## src/rtl/popcount_seq_ctrl.sv

```systemverilog
// Iterative popcount: one shared CHUNK_WIDTH-bit slice walks the operand over NUM_CHUNKS cycles.
// Latency NUM_CHUNKS edges from accept (1..NUM_CHUNKS with POPCOUNT_EARLY_EXIT_EN); enable=0 freezes BUSY.
// Backpressure: result held in DONE until out_ready; in_ready only in IDLE, one cycle after retirement.
module popcount_seq_ctrl #(
  parameter int DATA_WIDTH  = 256,
  parameter int CHUNK_WIDTH = 32
) (
  input  logic                  clk,
  input  logic                  rst_n,
  input  logic                  enable,
  input  logic                  in_valid,
  output logic                  in_ready,
  input  logic [DATA_WIDTH-1:0] pop_in,
  output logic                  out_valid,
  input  logic                  out_ready,
  output logic [DATA_WIDTH-1:0] pop_out,
  output logic                  busy
);

  localparam int NUM_CHUNKS = DATA_WIDTH / CHUNK_WIDTH;
  localparam int ACC_W      = $clog2(DATA_WIDTH + 1);
  localparam int SLICE_W    = $clog2(CHUNK_WIDTH + 1);
  localparam int CTR_W      = (NUM_CHUNKS > 1) ? $clog2(NUM_CHUNKS) : 1;
  localparam logic [CTR_W-1:0] LAST_CHUNK = CTR_W'(NUM_CHUNKS - 1);

  generate
    if (DATA_WIDTH % CHUNK_WIDTH != 0) begin : g_bad_width
      $error("DATA_WIDTH must be an integer multiple of CHUNK_WIDTH");
    end
  endgenerate

  typedef enum logic [1:0] {
    IDLE = 2'd0,
    BUSY = 2'd1,
    DONE = 2'd2
  } state_t;

  state_t                state_q;
  logic [DATA_WIDTH-1:0] shift_q;
  logic [ACC_W-1:0]      acc_q;
  logic [CTR_W-1:0]      ctr_q;

  logic [SLICE_W-1:0]    slice_cnt;
  logic [ACC_W-1:0]      acc_sum;
  logic [DATA_WIDTH-1:0] shift_next;
  logic                  finish;

  // Shared slice: counts the low chunk of the shift register.
  always_comb begin
    slice_cnt = '0;
    for (int i = 0; i < CHUNK_WIDTH; i++) begin
      slice_cnt = slice_cnt + SLICE_W'(shift_q[i]);
    end
  end

  assign acc_sum    = acc_q + ACC_W'(slice_cnt);
  assign shift_next = shift_q >> CHUNK_WIDTH;

`ifdef POPCOUNT_EARLY_EXIT_EN
  assign finish = (ctr_q == LAST_CHUNK) || (shift_next == '0);
`else
  assign finish = (ctr_q == LAST_CHUNK);
`endif

  always_ff @(posedge clk) begin
    if (!rst_n) begin
      state_q   <= IDLE;
      in_ready  <= 1'b1;
      out_valid <= 1'b0;
      busy      <= 1'b0;
      pop_out   <= '0;
      shift_q   <= '0;
      acc_q     <= '0;
      ctr_q     <= '0;
    end else begin
      case (state_q)
        IDLE: begin
          if (in_valid) begin
            shift_q  <= pop_in;
            acc_q    <= '0;
            ctr_q    <= '0;
            state_q  <= BUSY;
            in_ready <= 1'b0;
            busy     <= 1'b1;
          end
        end
        BUSY: begin
          if (enable) begin
            acc_q   <= acc_sum;
            shift_q <= shift_next;
            ctr_q   <= ctr_q + CTR_W'(1);
            if (finish) begin
              state_q   <= DONE;
              out_valid <= 1'b1;
              pop_out   <= {{(DATA_WIDTH - ACC_W){1'b0}}, acc_sum};
            end
          end
        end
        DONE: begin
          // Retirement goes to IDLE first so no accept can share this edge.
          if (out_ready) begin
            state_q   <= IDLE;
            out_valid <= 1'b0;
            busy      <= 1'b0;
            in_ready  <= 1'b1;
          end
        end
        default: begin
          state_q   <= IDLE;
          in_ready  <= 1'b1;
          out_valid <= 1'b0;
          busy      <= 1'b0;
        end
      endcase
    end
  end

endmodule

```

## config.mk

```make
export PLATFORM = asap7
export DESIGN_NAME = popcount_seq_ctrl
export DESIGN_NICKNAME = d
export VERILOG_FILES = /design/src/rtl/popcount_seq_ctrl.sv
export SDC_FILE = /design/constraint.sdc
export NUM_CORES = 1
export LEC_CHECK = 0
export BUFFER_PORTS_ARGS = -buffer_cell BUFx2_ASAP7_75t_R
export CAP_MARGIN = 10
export CORE_MARGIN = 3
export CORE_UTILIZATION = 56
export CORNER = BC
export CTS_BUF_LIST = BUFx4_ASAP7_75t_R
export CTS_CLUSTER_SIZE = 24
export DETAILED_ROUTE_END_ITERATION = 6
export GPL_TIMING_DRIVEN = 1
export PLACE_DENSITY_LB_ADDON = 0.1
export SYNTH_ARGS = -nofsm -noshare
export SYNTH_HDL_FRONTEND = slang
export SYNTH_SLANG_ARGS = --single-unit
```

## constraint.sdc

```tcl
# times in ps, capacitances in fF
create_clock -name clk -period 815 [get_ports clk]
set_clock_uncertainty 15 [all_clocks]
set_input_delay 163 -clock clk [delete_from_list [all_inputs] [get_ports clk]]
set_output_delay 163 -clock clk [all_outputs]
set_load 5 [all_outputs]
```

Word level (Yosys, flattened, before mapping)

Cells that the tools add are included.

Bits in latches: 0
RAM bits: 0
Output and inout port bits: 259
Memories: 0
Register bits: 282
Word-level logic and storage cells: 80
Memory bits (read-only): 0

Bitwise logic cells: 2
Eq/ne operators: 7
Magnitude comparators: 0
Shift operators: 0
Multipliers: 0
Add/subtract/negate cells: 33
Reduce and logical (&&, ||, !) cells: 7
Mux-type cells: 23
Div/mod/pow operators: 0

Operators by type and width:

| kind                                                                  | number |
|---|---|
| 256-bit two-way mux                                                   | 2 |
| 256-bit case mux with 2 select lines                                  | 1 |
| 6-bit by 1-bit adder with 6-bit output                                | 26 |
| 9-bit two-way mux                                                     | 2 |
| 9-bit case mux with 2 select lines                                    | 1 |
| 9-bit by 6-bit adder with 9-bit output                                | 1 |
| 1-bit case mux with 3 select lines                                    | 3 |
| 3-bit AND reduction                                                   | 3 |
| 2-bit two-way mux                                                     | 4 |
| 2-bit inequality test, second input constant                          | 4 |
| 4-bit AND reduction                                                   | 2 |
| 5-bit by 1-bit adder with 6-bit output                                | 1 |
| 1-bit two-way mux                                                     | 6 |
| 3-bit two-way mux                                                     | 2 |
| 2-bit case mux with 3 select lines                                    | 1 |
| 3-bit case mux with 2 select lines                                    | 1 |
| 4-bit by 1-bit adder with 5-bit output                                | 1 |
| 3-bit by 1-bit adder with 4-bit output                                | 1 |
| 2-bit by 1-bit adder with 3-bit output                                | 1 |
| 3-bit by 1-bit adder with 3-bit output, second input constant         | 1 |
| 3-bit equality test, second input constant                            | 1 |
| 1-bit by 1-bit adder with 2-bit output                                | 1 |
| 2-bit by 1-bit equality test with 1-bit output, second input constant | 1 |
| 2-bit equality test, second input constant                            | 1 |
| other kinds (3)                                                       | 4 |

Logic depth before layout (Yosys ltp)

Gate-level depths: netlist (run 1).

Word-level depth: 34
Gate-level depth with buffers: 21
Mapped depth without buffers: 21

Least setup slack after synthesis (run 1)

OpenSTA, ideal clock, no wires.

Path kind: reg2reg
Start point: register shift_q[1]
End point: register acc_q[5]
Stages on the path, launching flop included: 22
Slack: 257.7 ps
Library setup time: 15.0 ps
Data arrival time: 527.3 ps
Period minus slack after synthesis: 557.3 ps
Cells stage by stage: DFFHQNx1 -> INVx1 -> FAx1 -> FAx1 -> INVx1 -> FAx1 -> INVx1 -> FAx1 -> INVx1 -> FAx1 -> INVx1 -> FAx1 -> INVx1 -> FAx1 -> FAx1 -> INVx1 -> FAx1 -> AO21x1 -> OA211x2 -> XOR2x2 -> AO32x1 -> AND2x2

Word-level cells in the longest chain between the ends: 34

RTL lines:

| what                                                  | RTL line | source |
|---|---|---|
| from (decl)                                           | 39       | `logic [DATA_WIDTH-1:0] shift_q;` |
| from (signal assigned)                                | 79       | `shift_q <= pop_in;` |
| from (signal assigned)                                | 90       | `shift_q <= shift_next;` |
| 1-bit by 1-bit adder with 2-bit output                | 52       | `slice_cnt = slice_cnt + SLICE_W'(shift_q[i]);` |
| 2-bit by 1-bit adder with 3-bit output                | 52       |  |
| 3-bit by 1-bit adder with 4-bit output                | 52       |  |
| 4-bit by 1-bit adder with 5-bit output                | 52       |  |
| 5-bit by 1-bit adder with 6-bit output                | 52       |  |
| 6-bit by 1-bit adder with 6-bit output (26 in series) | 52       |  |
| 9-bit by 6-bit adder with 9-bit output                | 56       | `assign acc_sum = acc_q + ACC_W'(slice_cnt);` |
| 9-bit two-way mux                                     | 88       | `if (enable) begin` |
| 9-bit case mux with 2 select lines                    | 76       | `case (state_q)` |
| to (signal assigned)                                  | 89       | `acc_q <= acc_sum;` |
| to (decl)                                             | 40       | `logic [ACC_W-1:0] acc_q;` |

Every way passes these cells. The select of a mux whose other input is x is not followed.
A chain may end at the register's enable or synchronous reset.

Worst setup path in the final report (run 1)

Start point: register shift_q[13]
End point: register acc_q[5]

Word-level cells in the longest chain between the ends: 22

RTL lines:

| what                                                  | RTL line |
|---|---|
| 6-bit by 1-bit adder with 6-bit output (19 in series) | 52 |
| 9-bit by 6-bit adder with 9-bit output                | 56 |
| 9-bit two-way mux                                     | 88 |
| 9-bit case mux with 2 select lines                    | 76 |

Every way passes these cells. The select of a mux whose other input is x is not followed.

==> reports/metrics.cfg, run 1 <==
[power_and_ir_drop]
powerDensity_nw_per_um2=6930
leakagePower_nw=122
total_power_mw=1.69
p_clk_share_pct=24.1
switching_share_pct=35.9
peakVddDrop_v=0.00643
seq_power_share_pct=37.7
internal-power_mw=1.08
p_comb_share_pct=38.2
p_switching_uw=604

[logic_synthesis]
synth_warnings=1
ys_ff_latch=282
synthDominantCellAreaShare_pct=36.3
synth_commonest_cells=BUFx2 (389), DFFHQNx1 (282), NAND2x1 (233), OA211x2 (233), AOI211x1 (224)
synth_cells=1664
yosys.area.top_type=DFFHQNx1
synth-seq-area-share_pct=36.3
synth_top_flop_cell=DFFHQNx1
synthesis.area_sq_um=226
synth-async-reset-ratio_pct=0
synth_area_per_cell_sq_um=0.136
yosysMostFrequentCell=BUFx2
synth_cell_type_count=35
synthTopCellsByArea=DFFHQNx1 (36%), AOI211x1 (17%), BUFx2 (13%)

[placed_design]
io_buffers=272
place_inst=1950
post-place-ws_ps=224
place_congestion=0.559
hpwl_um=4920
placed_area_sq_um=235

[worst_setup_path]
required_ps=865
critPathKind=flop to flop
end_kind=flop
start_kind=flop
arrival_ps=636
critPathMaxFanout=3

[detailed_routing]
wl_per_cell_um=3.12
postRouteAntennaNets=0
wl_um=6350
drtIter0Drc=507
first_pass_iters=4
vias_per_cell=7.43
drc_errors=0
vias=15100

[floorplan]
num_rows=73
die_area_sq_um=682
die_w_um=26.1
die_h_um=26.1
core-area_sq_um=395
initial_core_util_pct=57.4
io_pins=520

[sta]
hold_viol=0
fin_crit_sh_pct=71.9
rsz0062_at_grt=no
finalSetupViolations=0
layout_setup_ws_ps=229
relSlewSlack_pct=-5.42
tightest_slew_ps=337
fin_tns_setup_ps=0
period_needed_ps=586
report.final.slew_viol_count=59
fmax_ghz=1.71

[hold_path]
hold_path_class=flop to flop

[final_layout]
multi_input_area_sq_um=111
layout-drive-gt1-share_pct=35.9
nets=2146
design_area_sq_um=243
register_area_sq_um=82.2
finalNonFillerCells=2032
synthToLayoutAreaGrowth_pct=7.34
nFillCells=2056
n_antenna_cell=0

[grt]
overflow=0
grt_pass1_wl_um=9030
grt_pass1_vias=13900
grt_usage_pct=10.7
grt_max_degree=179

[clock_network]
post_cts_resized=0
htreeDepth=2
tritoncts=built
root_buffer=BUFx4
cts.path.max_buffers=3
cts.sinks=282
clkLatencyLatePin_ps=74
cts_hold_buf=0
cts_setup_buffers=0
cts_inserted_buffers=50
clkTransAtPathRegs_ps=14

[status]
status=complete, but fails checks
violations=max-slew violations

[flow_run]
cap_violations=0

sequential cells by signal, indices dropped and copies added (netlist names):
signal,flops
shift_q,256
state_q,2
acc_q,9
ctr_q,3
pop_out,9
busy,1
in_ready,1
out_valid,1
per-stage QoR:
stage | hold slack (ps) | utilization, %
floorplan | 23.2 | -
global placement | 24.3 | 59.4
detailed placement | 24.2 | 59.4
CTS | 25.1 | 61.4
global route | 25.6 | 61.6
finish | 24.8 | 61.6
kinds of logic after synthesis:
kind of cell    synth area share, %
simple gates                   12.6
xor+xnor                       1.03
buf+inv                        14.5
flops                          36.3
compound gates                 32.9
other cells                  0.0193
fa+ha+maj                      2.67
critical path, stage by stage (launching register included):
cell	delay, ps
DFFHQNx1	46
FAx1	47
FAx1	61
FAx1	49
INVx1	15
FAx1	35
INVx1	12
FAx1	40
INVx1	13
FAx1	37
INVx1	12
FAx1	23
FAx1	24
INVx1	16
FAx1	19
AO21x1	23
OA211x2	28
XOR2x2	26
AO32x1	17
AND2x2	16
path summary, 6_finish.rpt:
check	start	end	slack, ps	depth (start not counted)
worst max-delay path	shift_q[13]	acc_q[5]	229	19
worst min-delay path	shift_q[135]	shift_q[135]	25	1
worst max register to register	shift_q[13]	acc_q[5]	229	19
worst min register to register	shift_q[135]	shift_q[135]	25	1
power groups by stage:
stage / Clock, mW / Sequential, mW / Combinational [mW]
after floorplan: 0 / 0.640 / 0.594
after global placement: 0 / 0.651 / 0.630
after detailed placement: 0 / 0.652 / 0.632
after CTS: 0.409 / 0.636 / 0.636
after global routing: 0.429 / 0.639 / 0.676
final: 0.405 / 0.636 / 0.644
area by class of cell:
class	count	area share, %
repair buffers	287	9.10
multi-input cells	892	45.9
clock inverters	7	0.180
clock buffers	73	3.06
inverters	98	1.78
well taps	146	1.75
tie cells	247	4.44
flip-flops and latches	282	33.8
cells in the final DEF (no fill, tap or decap), types with 8 or more instances in the layout:
| cell type | instances |
|---|---|
| AO21x1 | 14 |
| INVx1 | 97 |
| DFFHQNx1 | 282 |
| OR3x1 | 9 |
| AO22x1 | 32 |
| NOR2x1 | 8 |
| OA211x2 | 233 |
| FAx1 | 27 |
| NAND2x1 | 232 |
| AOI211x1 | 224 |
| AND3x1 | 10 |
| AND2x2 | 47 |
| BUFx6f | 9 |
| BUFx2 | 272 |
| BUFx4 | 73 |
| TIELOx1 | 247 |
per-layer routing:
metal	vias up	wire, um	GRT usage, %
M1	5682	-	-
M2	8016	2130	21.5
M3	1036	2310	16.3
M4	357	1160	8.92
M5	2	755	7.37
M6	0	0	0
M7	-	0	0
(Power assumes the default switching activity.)
==> run 2: changes to the inputs <==
--- a/config.mk
+++ b/config.mk
@@ -8,7 +8,7 @@
 export BUFFER_PORTS_ARGS = -buffer_cell BUFx2_ASAP7_75t_R
 export CAP_MARGIN = 10
 export CORE_MARGIN = 3
-export CORE_UTILIZATION = 56
+export CORE_UTILIZATION = 55
 export CORNER = BC
 export CTS_BUF_LIST = BUFx4_ASAP7_75t_R
 export CTS_CLUSTER_SIZE = 24
==> constraint.sdc (replaced) <==
# times in ps, capacitances in fF
create_clock -name clk -period 556 [get_ports clk]
set_clock_uncertainty 15 [all_clocks]
set_input_delay 111.2 -clock clk [delete_from_list [all_inputs] [get_ports clk]]
set_output_delay 111.2 -clock clk [all_outputs]
set_load 5 [all_outputs]
==> run 2 against run 1 <==
  * The run ends with negative setup slack unresolved
  * Largest power group unchanged
  * Utilization down 0.99 points
  * Maximum frequency increased by 3.0%
  * Clock power increased by 40%
  * Via count up 0.23%
  * Sequential power is 46% higher
==> reports/metrics.cfg, run 2 (synthesis gave the netlist of run 1 again) <==
[grt]
grt_max_degree=95  ; was 179
overflow=0  ; unchanged
grt_usage_pct=10.6  ; was 10.7%
grt_pass1_vias=14200  ; was 13,900
grt_pass1_wl_um=9090  ; was 9030 um

[power_and_ir_drop]
p_clk_share_pct=22.8  ; was 24.1%
seq_power_share_pct=37.3  ; was 37.7%
leakagePower_nw=124  ; was 122 nW
total_power_mw=2.50  ; was 1.69 mW
p_switching_uw=887  ; was 604 uW
powerDensity_nw_per_um2=10200  ; was 6930 nW/um^2
p_comb_share_pct=40.0  ; was 38.2%
switching_share_pct=35.5  ; was 35.9%
peakVddDrop_v=0.00852  ; was 0.00643 V
internal-power_mw=1.61  ; was 1.08 mW

[placed_design]
place_congestion=0.575  ; was 0.559
io_buffers=272  ; unchanged
place_inst=1975  ; was 1,950
hpwl_um=5040  ; was 4920 um
post-place-ws_ps=-28.9  ; was 224 ps
placed_area_sq_um=237  ; was 235 sq um

[detailed_routing]
m2_length_um=2130  ; about the same
vias_per_cell=7.36  ; was 7.43
dr_wl_m3_um=2380  ; was 2310 um
dr_wl_m4_um=1150  ; was 1160 um
wl_per_cell_um=3.10  ; was 3.12 um
vias=15100  ; about the same
drc_errors=0  ; unchanged
wl_um=6380  ; was 6350 um
postRouteAntennaNets=0  ; unchanged
drtIter0Drc=505  ; was 507
first_pass_iters=4  ; unchanged

[sta]
finalSetupViolations=11  ; was 0
report.final.slew_viol_count=0  ; was 59
hold_viol=0  ; unchanged
layout_setup_ws_ps=-13.1  ; was 229 ps
period_needed_ps=569  ; was 586 ps
fin_crit_sh_pct=102  ; was 71.9%
fin_tns_setup_ps=-48.6  ; was 0 ps
fin_hold_ws_ps=24.6  ; was 24.8 ps
fmax_ghz=1.76  ; was 1.71 GHz
rsz0062_at_grt=yes  ; was no
tightest_slew_ps=161  ; was 337 ps
relSlewSlack_pct=49.8  ; was -5.42%

[floorplan]
die_w_um=26.3  ; was 26.1 um
core-area_sq_um=405  ; was 395 sq um
io_pins=520  ; unchanged
die_h_um=26.3  ; was 26.1 um
initial_core_util_pct=56.0  ; was 57.4%
num_rows=74  ; was 73
die_area_sq_um=691  ; was 682 sq um

[final_layout]
largestRegisters=shift_q (256), acc_q (9), pop_out (9)  ; unchanged
finalNonFillerCells=2056  ; was 2,032
layout-drive-gt1-share_pct=36.8  ; was 35.9%
synthToLayoutAreaGrowth_pct=8.22  ; was 7.34%
design_area_sq_um=245  ; was 243 sq um
regMostFlops=shift_q  ; unchanged
fin_util_pct=60.6  ; was 61.6%
nets=2173  ; was 2,146
n_antenna_cell=0  ; unchanged
mostFrequentLayoutCells=DFFHQNx1 (282), BUFx2 (272), TIELOx1 (247)  ; unchanged
largest_reg_flops=256  ; unchanged
nFillCells=2178  ; was 2,056
final_common_cell=DFFHQNx1  ; unchanged

[clock_network]
cts.sinks=282  ; unchanged
tritoncts=built  ; unchanged
cts_hold_buf=0  ; unchanged
clkLatencyLatePin_ps=74  ; about the same
cts.path.max_buffers=3  ; unchanged
clkTransAtPathRegs_ps=13  ; was 14 ps
htreeDepth=2  ; unchanged
cts_inserted_buffers=49  ; was 50
root_buffer=BUFx4  ; unchanged

[worst_setup_path]
start_kind=flop  ; unchanged
required_ps=604  ; was 865 ps
critPathKind=flop to flop  ; unchanged
critPathMaxFanout=3  ; unchanged
arrival_ps=618  ; was 636 ps
end_kind=flop  ; unchanged

[status]
violations=negative setup slack  ; was max-slew violations
status=complete, but fails checks  ; unchanged

[hold_path]
hold_path_class=flop to flop  ; unchanged

[flow_run]
cap_violations=0  ; unchanged

run 2: routing by layer:
| metal | GRT usage [%] | vias to the layer above |
|---|---|---|
| M7 | 0 | - |
| M6 | 0 | 0 |
| M5 | 7.26 | 4 |
| M4 | 8.96 | 351 |
| M3 | 16.4 | 1036 |
| M2 | 20.7 | 8001 |
| M1 | - | 5735 |
run 2: layout make-up:
type,instances,area (sq um),area share (%)
flip-flops and latches,282,82.2,33.5
clock buffers,69,7.04,2.87
multi-input cells,892,111,45.5
well taps,148,4.32,1.76
clock inverters,5,0.292,0.119
tie cells,247,10.8,4.41
inverters,98,4.36,1.78
repair buffers,315,24.6,10.0
run 2: worst paths after layout:
path / startpoint / endpoint / slack, ps / cells after the start
worst min-delay path: shift_q[84] / shift_q[84] / 25 / 1
worst max-delay path: shift_q[23] / acc_q[5] / -13 / 21
worst min register to register: shift_q[84] / shift_q[84] / 25 / 1
worst max register to register: shift_q[23] / acc_q[5] / -13 / 21
run 2: timing repair:
| item | 4_1_cts | 5_1_grt |
|---|---|---|
| pin swaps | 2 | 13 |
| cloned | 0 | 0 |
| setup endpoints to repair | 8 | 13 |
| setup buffers | 1 | 6 |
| resized for setup | 0 | 3 |
run 2: critical path, cell delays in order (launching register included):
cell	delay [ps]
DFFHQNx1	44
FAx1	44
INVx1	13
FAx1	34
INVx1	13
FAx1	40
INVx1	15
FAx1	35
INVx1	12
FAx1	39
INVx1	13
FAx1	37
INVx1	12
FAx1	24
FAx1	22
INVx1	17
FAx1	19
AO21x1	22
OA211x2	28
XOR2x2	27
AO32x1	17
AND2x2	15
run 2: power by group through the flow:
stage | clock (mW) | combinational [mW] | sequential [mW]
floorplan | 0 | 0.871 | 0.938
global placement | 0 | 0.926 | 0.953
detailed placement | 0 | 0.930 | 0.953
CTS | 0.574 | 0.934 | 0.931
global route | 0.601 | 1.05 | 0.935
finish | 0.568 | 0.997 | 0.931
==> run 3: changes to the inputs <==
--- a/config.mk
+++ b/config.mk
@@ -14,6 +14,7 @@
 export CTS_CLUSTER_SIZE = 24
 export DETAILED_ROUTE_END_ITERATION = 6
 export GPL_TIMING_DRIVEN = 1
+export MAX_ROUTING_LAYER = M5
 export PLACE_DENSITY_LB_ADDON = 0.1
 export SYNTH_ARGS = -nofsm -noshare
 export SYNTH_HDL_FRONTEND = slang
==> run 3 against run 2 <==
  * The run still ends with negative setup slack unresolved
  * First-iteration DRC count rose by 4.0%
  * Clock power rose by 6.3%
  * Maximum frequency fell by 0.92%
  * Hold slack improved by 0.068 ps
  * Final cell count rose by 0.58%
==> reports/metrics.cfg, run 3 (synthesis gave the netlist of run 1 again) <==
[power_and_ir_drop]
leakagePower_nw=125  ; was 124 nW
switching_share_pct=35.4  ; was 35.5%
p_switching_uw=897  ; was 887 uW
internal-power_mw=1.63  ; was 1.61 mW
seq_power_share_pct=36.8  ; was 37.3%
peakVddDrop_v=0.00755  ; was 0.00852 V
powerDensity_nw_per_um2=10300  ; was 10,200 nW/um^2
p_comb_share_pct=39.4  ; was 40.0%
p_clk_share_pct=23.8  ; was 22.8%

[sta]
fin_tns_setup_ps=-96.3  ; was -48.6 ps
fin_hold_ws_ps=24.6  ; about the same
period_needed_ps=574  ; was 569 ps
fmax_ghz=1.74  ; was 1.76 GHz
fin_crit_sh_pct=103  ; was 102%
rsz0062_at_grt=yes  ; unchanged
finalSetupViolations=11  ; unchanged
hold_viol=0  ; unchanged
layout_setup_ws_ps=-18.4  ; was -13.1 ps
relSlewSlack_pct=29.5  ; was 49.8%
tightest_slew_ps=226  ; was 161 ps
report.final.slew_viol_count=0  ; unchanged

[hold_path]
hold_path_class=flop to flop  ; unchanged
worstHoldStart=shift_q[155]  ; was shift_q[84]

[worst_setup_path]
path_depth=21  ; unchanged
r2r-end=acc_q[5]  ; unchanged
path_cells=FAx1 > INVx1 > FAx1 > INVx1 > FAx1 > INVx1 > FAx1 > INVx1 > FAx1 > INVx1 > FAx1 > INVx1 > FAx1 > FAx1 > INVx1 > FAx1 > AO21x1 > OA211x2 > XOR2x2 > AO32x1 > AND2x2  ; unchanged
critical_path.top_delay_family=adder cells  ; unchanged
path_buf_inv=7  ; unchanged
reg2reg_depth=21  ; unchanged
crit_slowest_cell=DFFHQNx1  ; unchanged
crit_path_frequent_cell=FAx1  ; unchanged
critical_path.max_stage_delay_ps=45  ; was 44 ps
start_kind=flop  ; unchanged
reg2reg_slack_ps=-18  ; was -13 ps
crit_start=shift_q[23]  ; unchanged
critPathKind=flop to flop  ; unchanged
arrival_ps=624  ; was 618 ps
required_ps=606  ; was 604 ps
end_kind=flop  ; unchanged
critPathMaxFanout=3  ; unchanged
r2r-start=shift_q[23]  ; unchanged
cp-endpoint=acc_q[5]  ; unchanged

[status]
violations=negative setup slack  ; unchanged
status=complete, but fails checks  ; unchanged

[placed_design]
hpwl_um=5080  ; was 5040 um
place_congestion=0.627  ; was 0.575
io_buffers=272  ; unchanged
place_inst=1980  ; was 1,975
post-place-ws_ps=-30.9  ; was -28.9 ps
placed_area_sq_um=237  ; about the same

[final_layout]
finalNonFillerCells=2068  ; was 2,056
largest_reg_flops=256  ; unchanged
n_antenna_cell=0  ; unchanged
mostFrequentLayoutCells=DFFHQNx1 (282), BUFx2 (272), TIELOx1 (247)  ; unchanged
regMostFlops=shift_q  ; unchanged
design_area_sq_um=246  ; was 245 sq um
nets=2176  ; was 2,173
layout-drive-gt1-share_pct=37.1  ; was 36.8%
final_common_cell=DFFHQNx1  ; unchanged
synthToLayoutAreaGrowth_pct=8.47  ; was 8.22%
largestRegisters=shift_q (256), acc_q (9), pop_out (9)  ; unchanged

[floorplan]
num_rows=74  ; unchanged
die_w_um=26.3  ; unchanged
initial_core_util_pct=56.0  ; unchanged
die_area_sq_um=691  ; unchanged
core-area_sq_um=405  ; unchanged
die_h_um=26.3  ; unchanged
io_pins=520  ; unchanged

[detailed_routing]
drc_errors=0  ; unchanged
postRouteAntennaNets=0  ; unchanged
vias=15200  ; was 15,100
first_pass_iters=4  ; unchanged
vias_per_cell=7.35  ; was 7.36
drtIter0Drc=525  ; was 505
wl_per_cell_um=3.11  ; was 3.10 um
wl_um=6430  ; was 6380 um

[flow_run]
cap_violations=0  ; unchanged

[clock_network]
cts_hold_buf=0  ; unchanged
clkLatencyLatePin_ps=74  ; about the same
clkTransAtPathRegs_ps=14  ; was 13 ps
tritoncts=built  ; unchanged
htreeDepth=2  ; unchanged
cts_inserted_buffers=49  ; unchanged
root_buffer=BUFx4  ; unchanged
cts.path.max_buffers=3  ; unchanged
cts.sinks=282  ; unchanged

[grt]
grt_pass1_vias=14100  ; was 14,200
grt_usage_pct=13.8  ; was 10.6%
grt_pass1_wl_um=9150  ; was 9090 um
grt_max_degree=105  ; was 95
overflow=0  ; unchanged

## run 3: power by group through the flow
stage,Combinational (mW),Sequential (mW),Clock [mW]
finish,0.998,0.931,0.604
global route,1.05,0.935,0.638
CTS,0.953,0.931,0.609
detailed placement,0.932,0.954,0
global placement,0.926,0.953,0
floorplan,0.871,0.938,0
## run 3: worst min path at each step
stage | endpoint | slack [ps] | cells after the start
detailed placement | shift_q[183] | 24 | 1
global route | shift_q[116] | 25 | 1
floorplan | shift_q[100] | 23 | 1
finish | shift_q[155] | 25 | 1
global placement | shift_q[37] | 24 | 1
CTS | shift_q[115] | 25 | 1
## run 3: what timing repair did
action                                  CTS  global route
resized for setup                         0             2
endpoints found under the setup margin    8            14
setup buffers                             4             1
pin swaps                                11             3
## run 3: per-stage QoR
step	utilization (%)	total power [mW]
floorplan	-	1.81
global placement	58.6	1.88
detailed placement	58.6	1.89
CTS	60.7	2.49
global route	60.7	2.62
finish	60.7	2.53
## run 3: per-layer routing
| layer | vias to the layer above | wire, um | share of wire [%] | track usage [%] |
|---|---|---|---|---|
| M3 | 1041 | 2550 | 40 | 17.6 |
| M6 | 0 | 0 | 0 | - |
| M2 | 8076 | 2320 | 36 | 22.3 |
| M4 | 326 | 990 | 15 | 7.47 |
| M7 | - | 0 | 0 | - |
| M1 | 5750 | - | - | - |
| M5 | 0 | 560 | 8.7 | 5.65 |
## run 3: cell type report
class / count / area (sq um)
Clock buffer: 75 / 7.65
Clock inverter: 8 / 0.467
Fill cell: 2260 / 159
Inverter: 98 / 4.34
Multi-Input combinational cell: 892 / 111
Sequential cell: 282 / 82.2
Tap cell: 148 / 4.32
Tie cell: 247 / 10.8
Timing Repair Buffer: 318 / 24.4
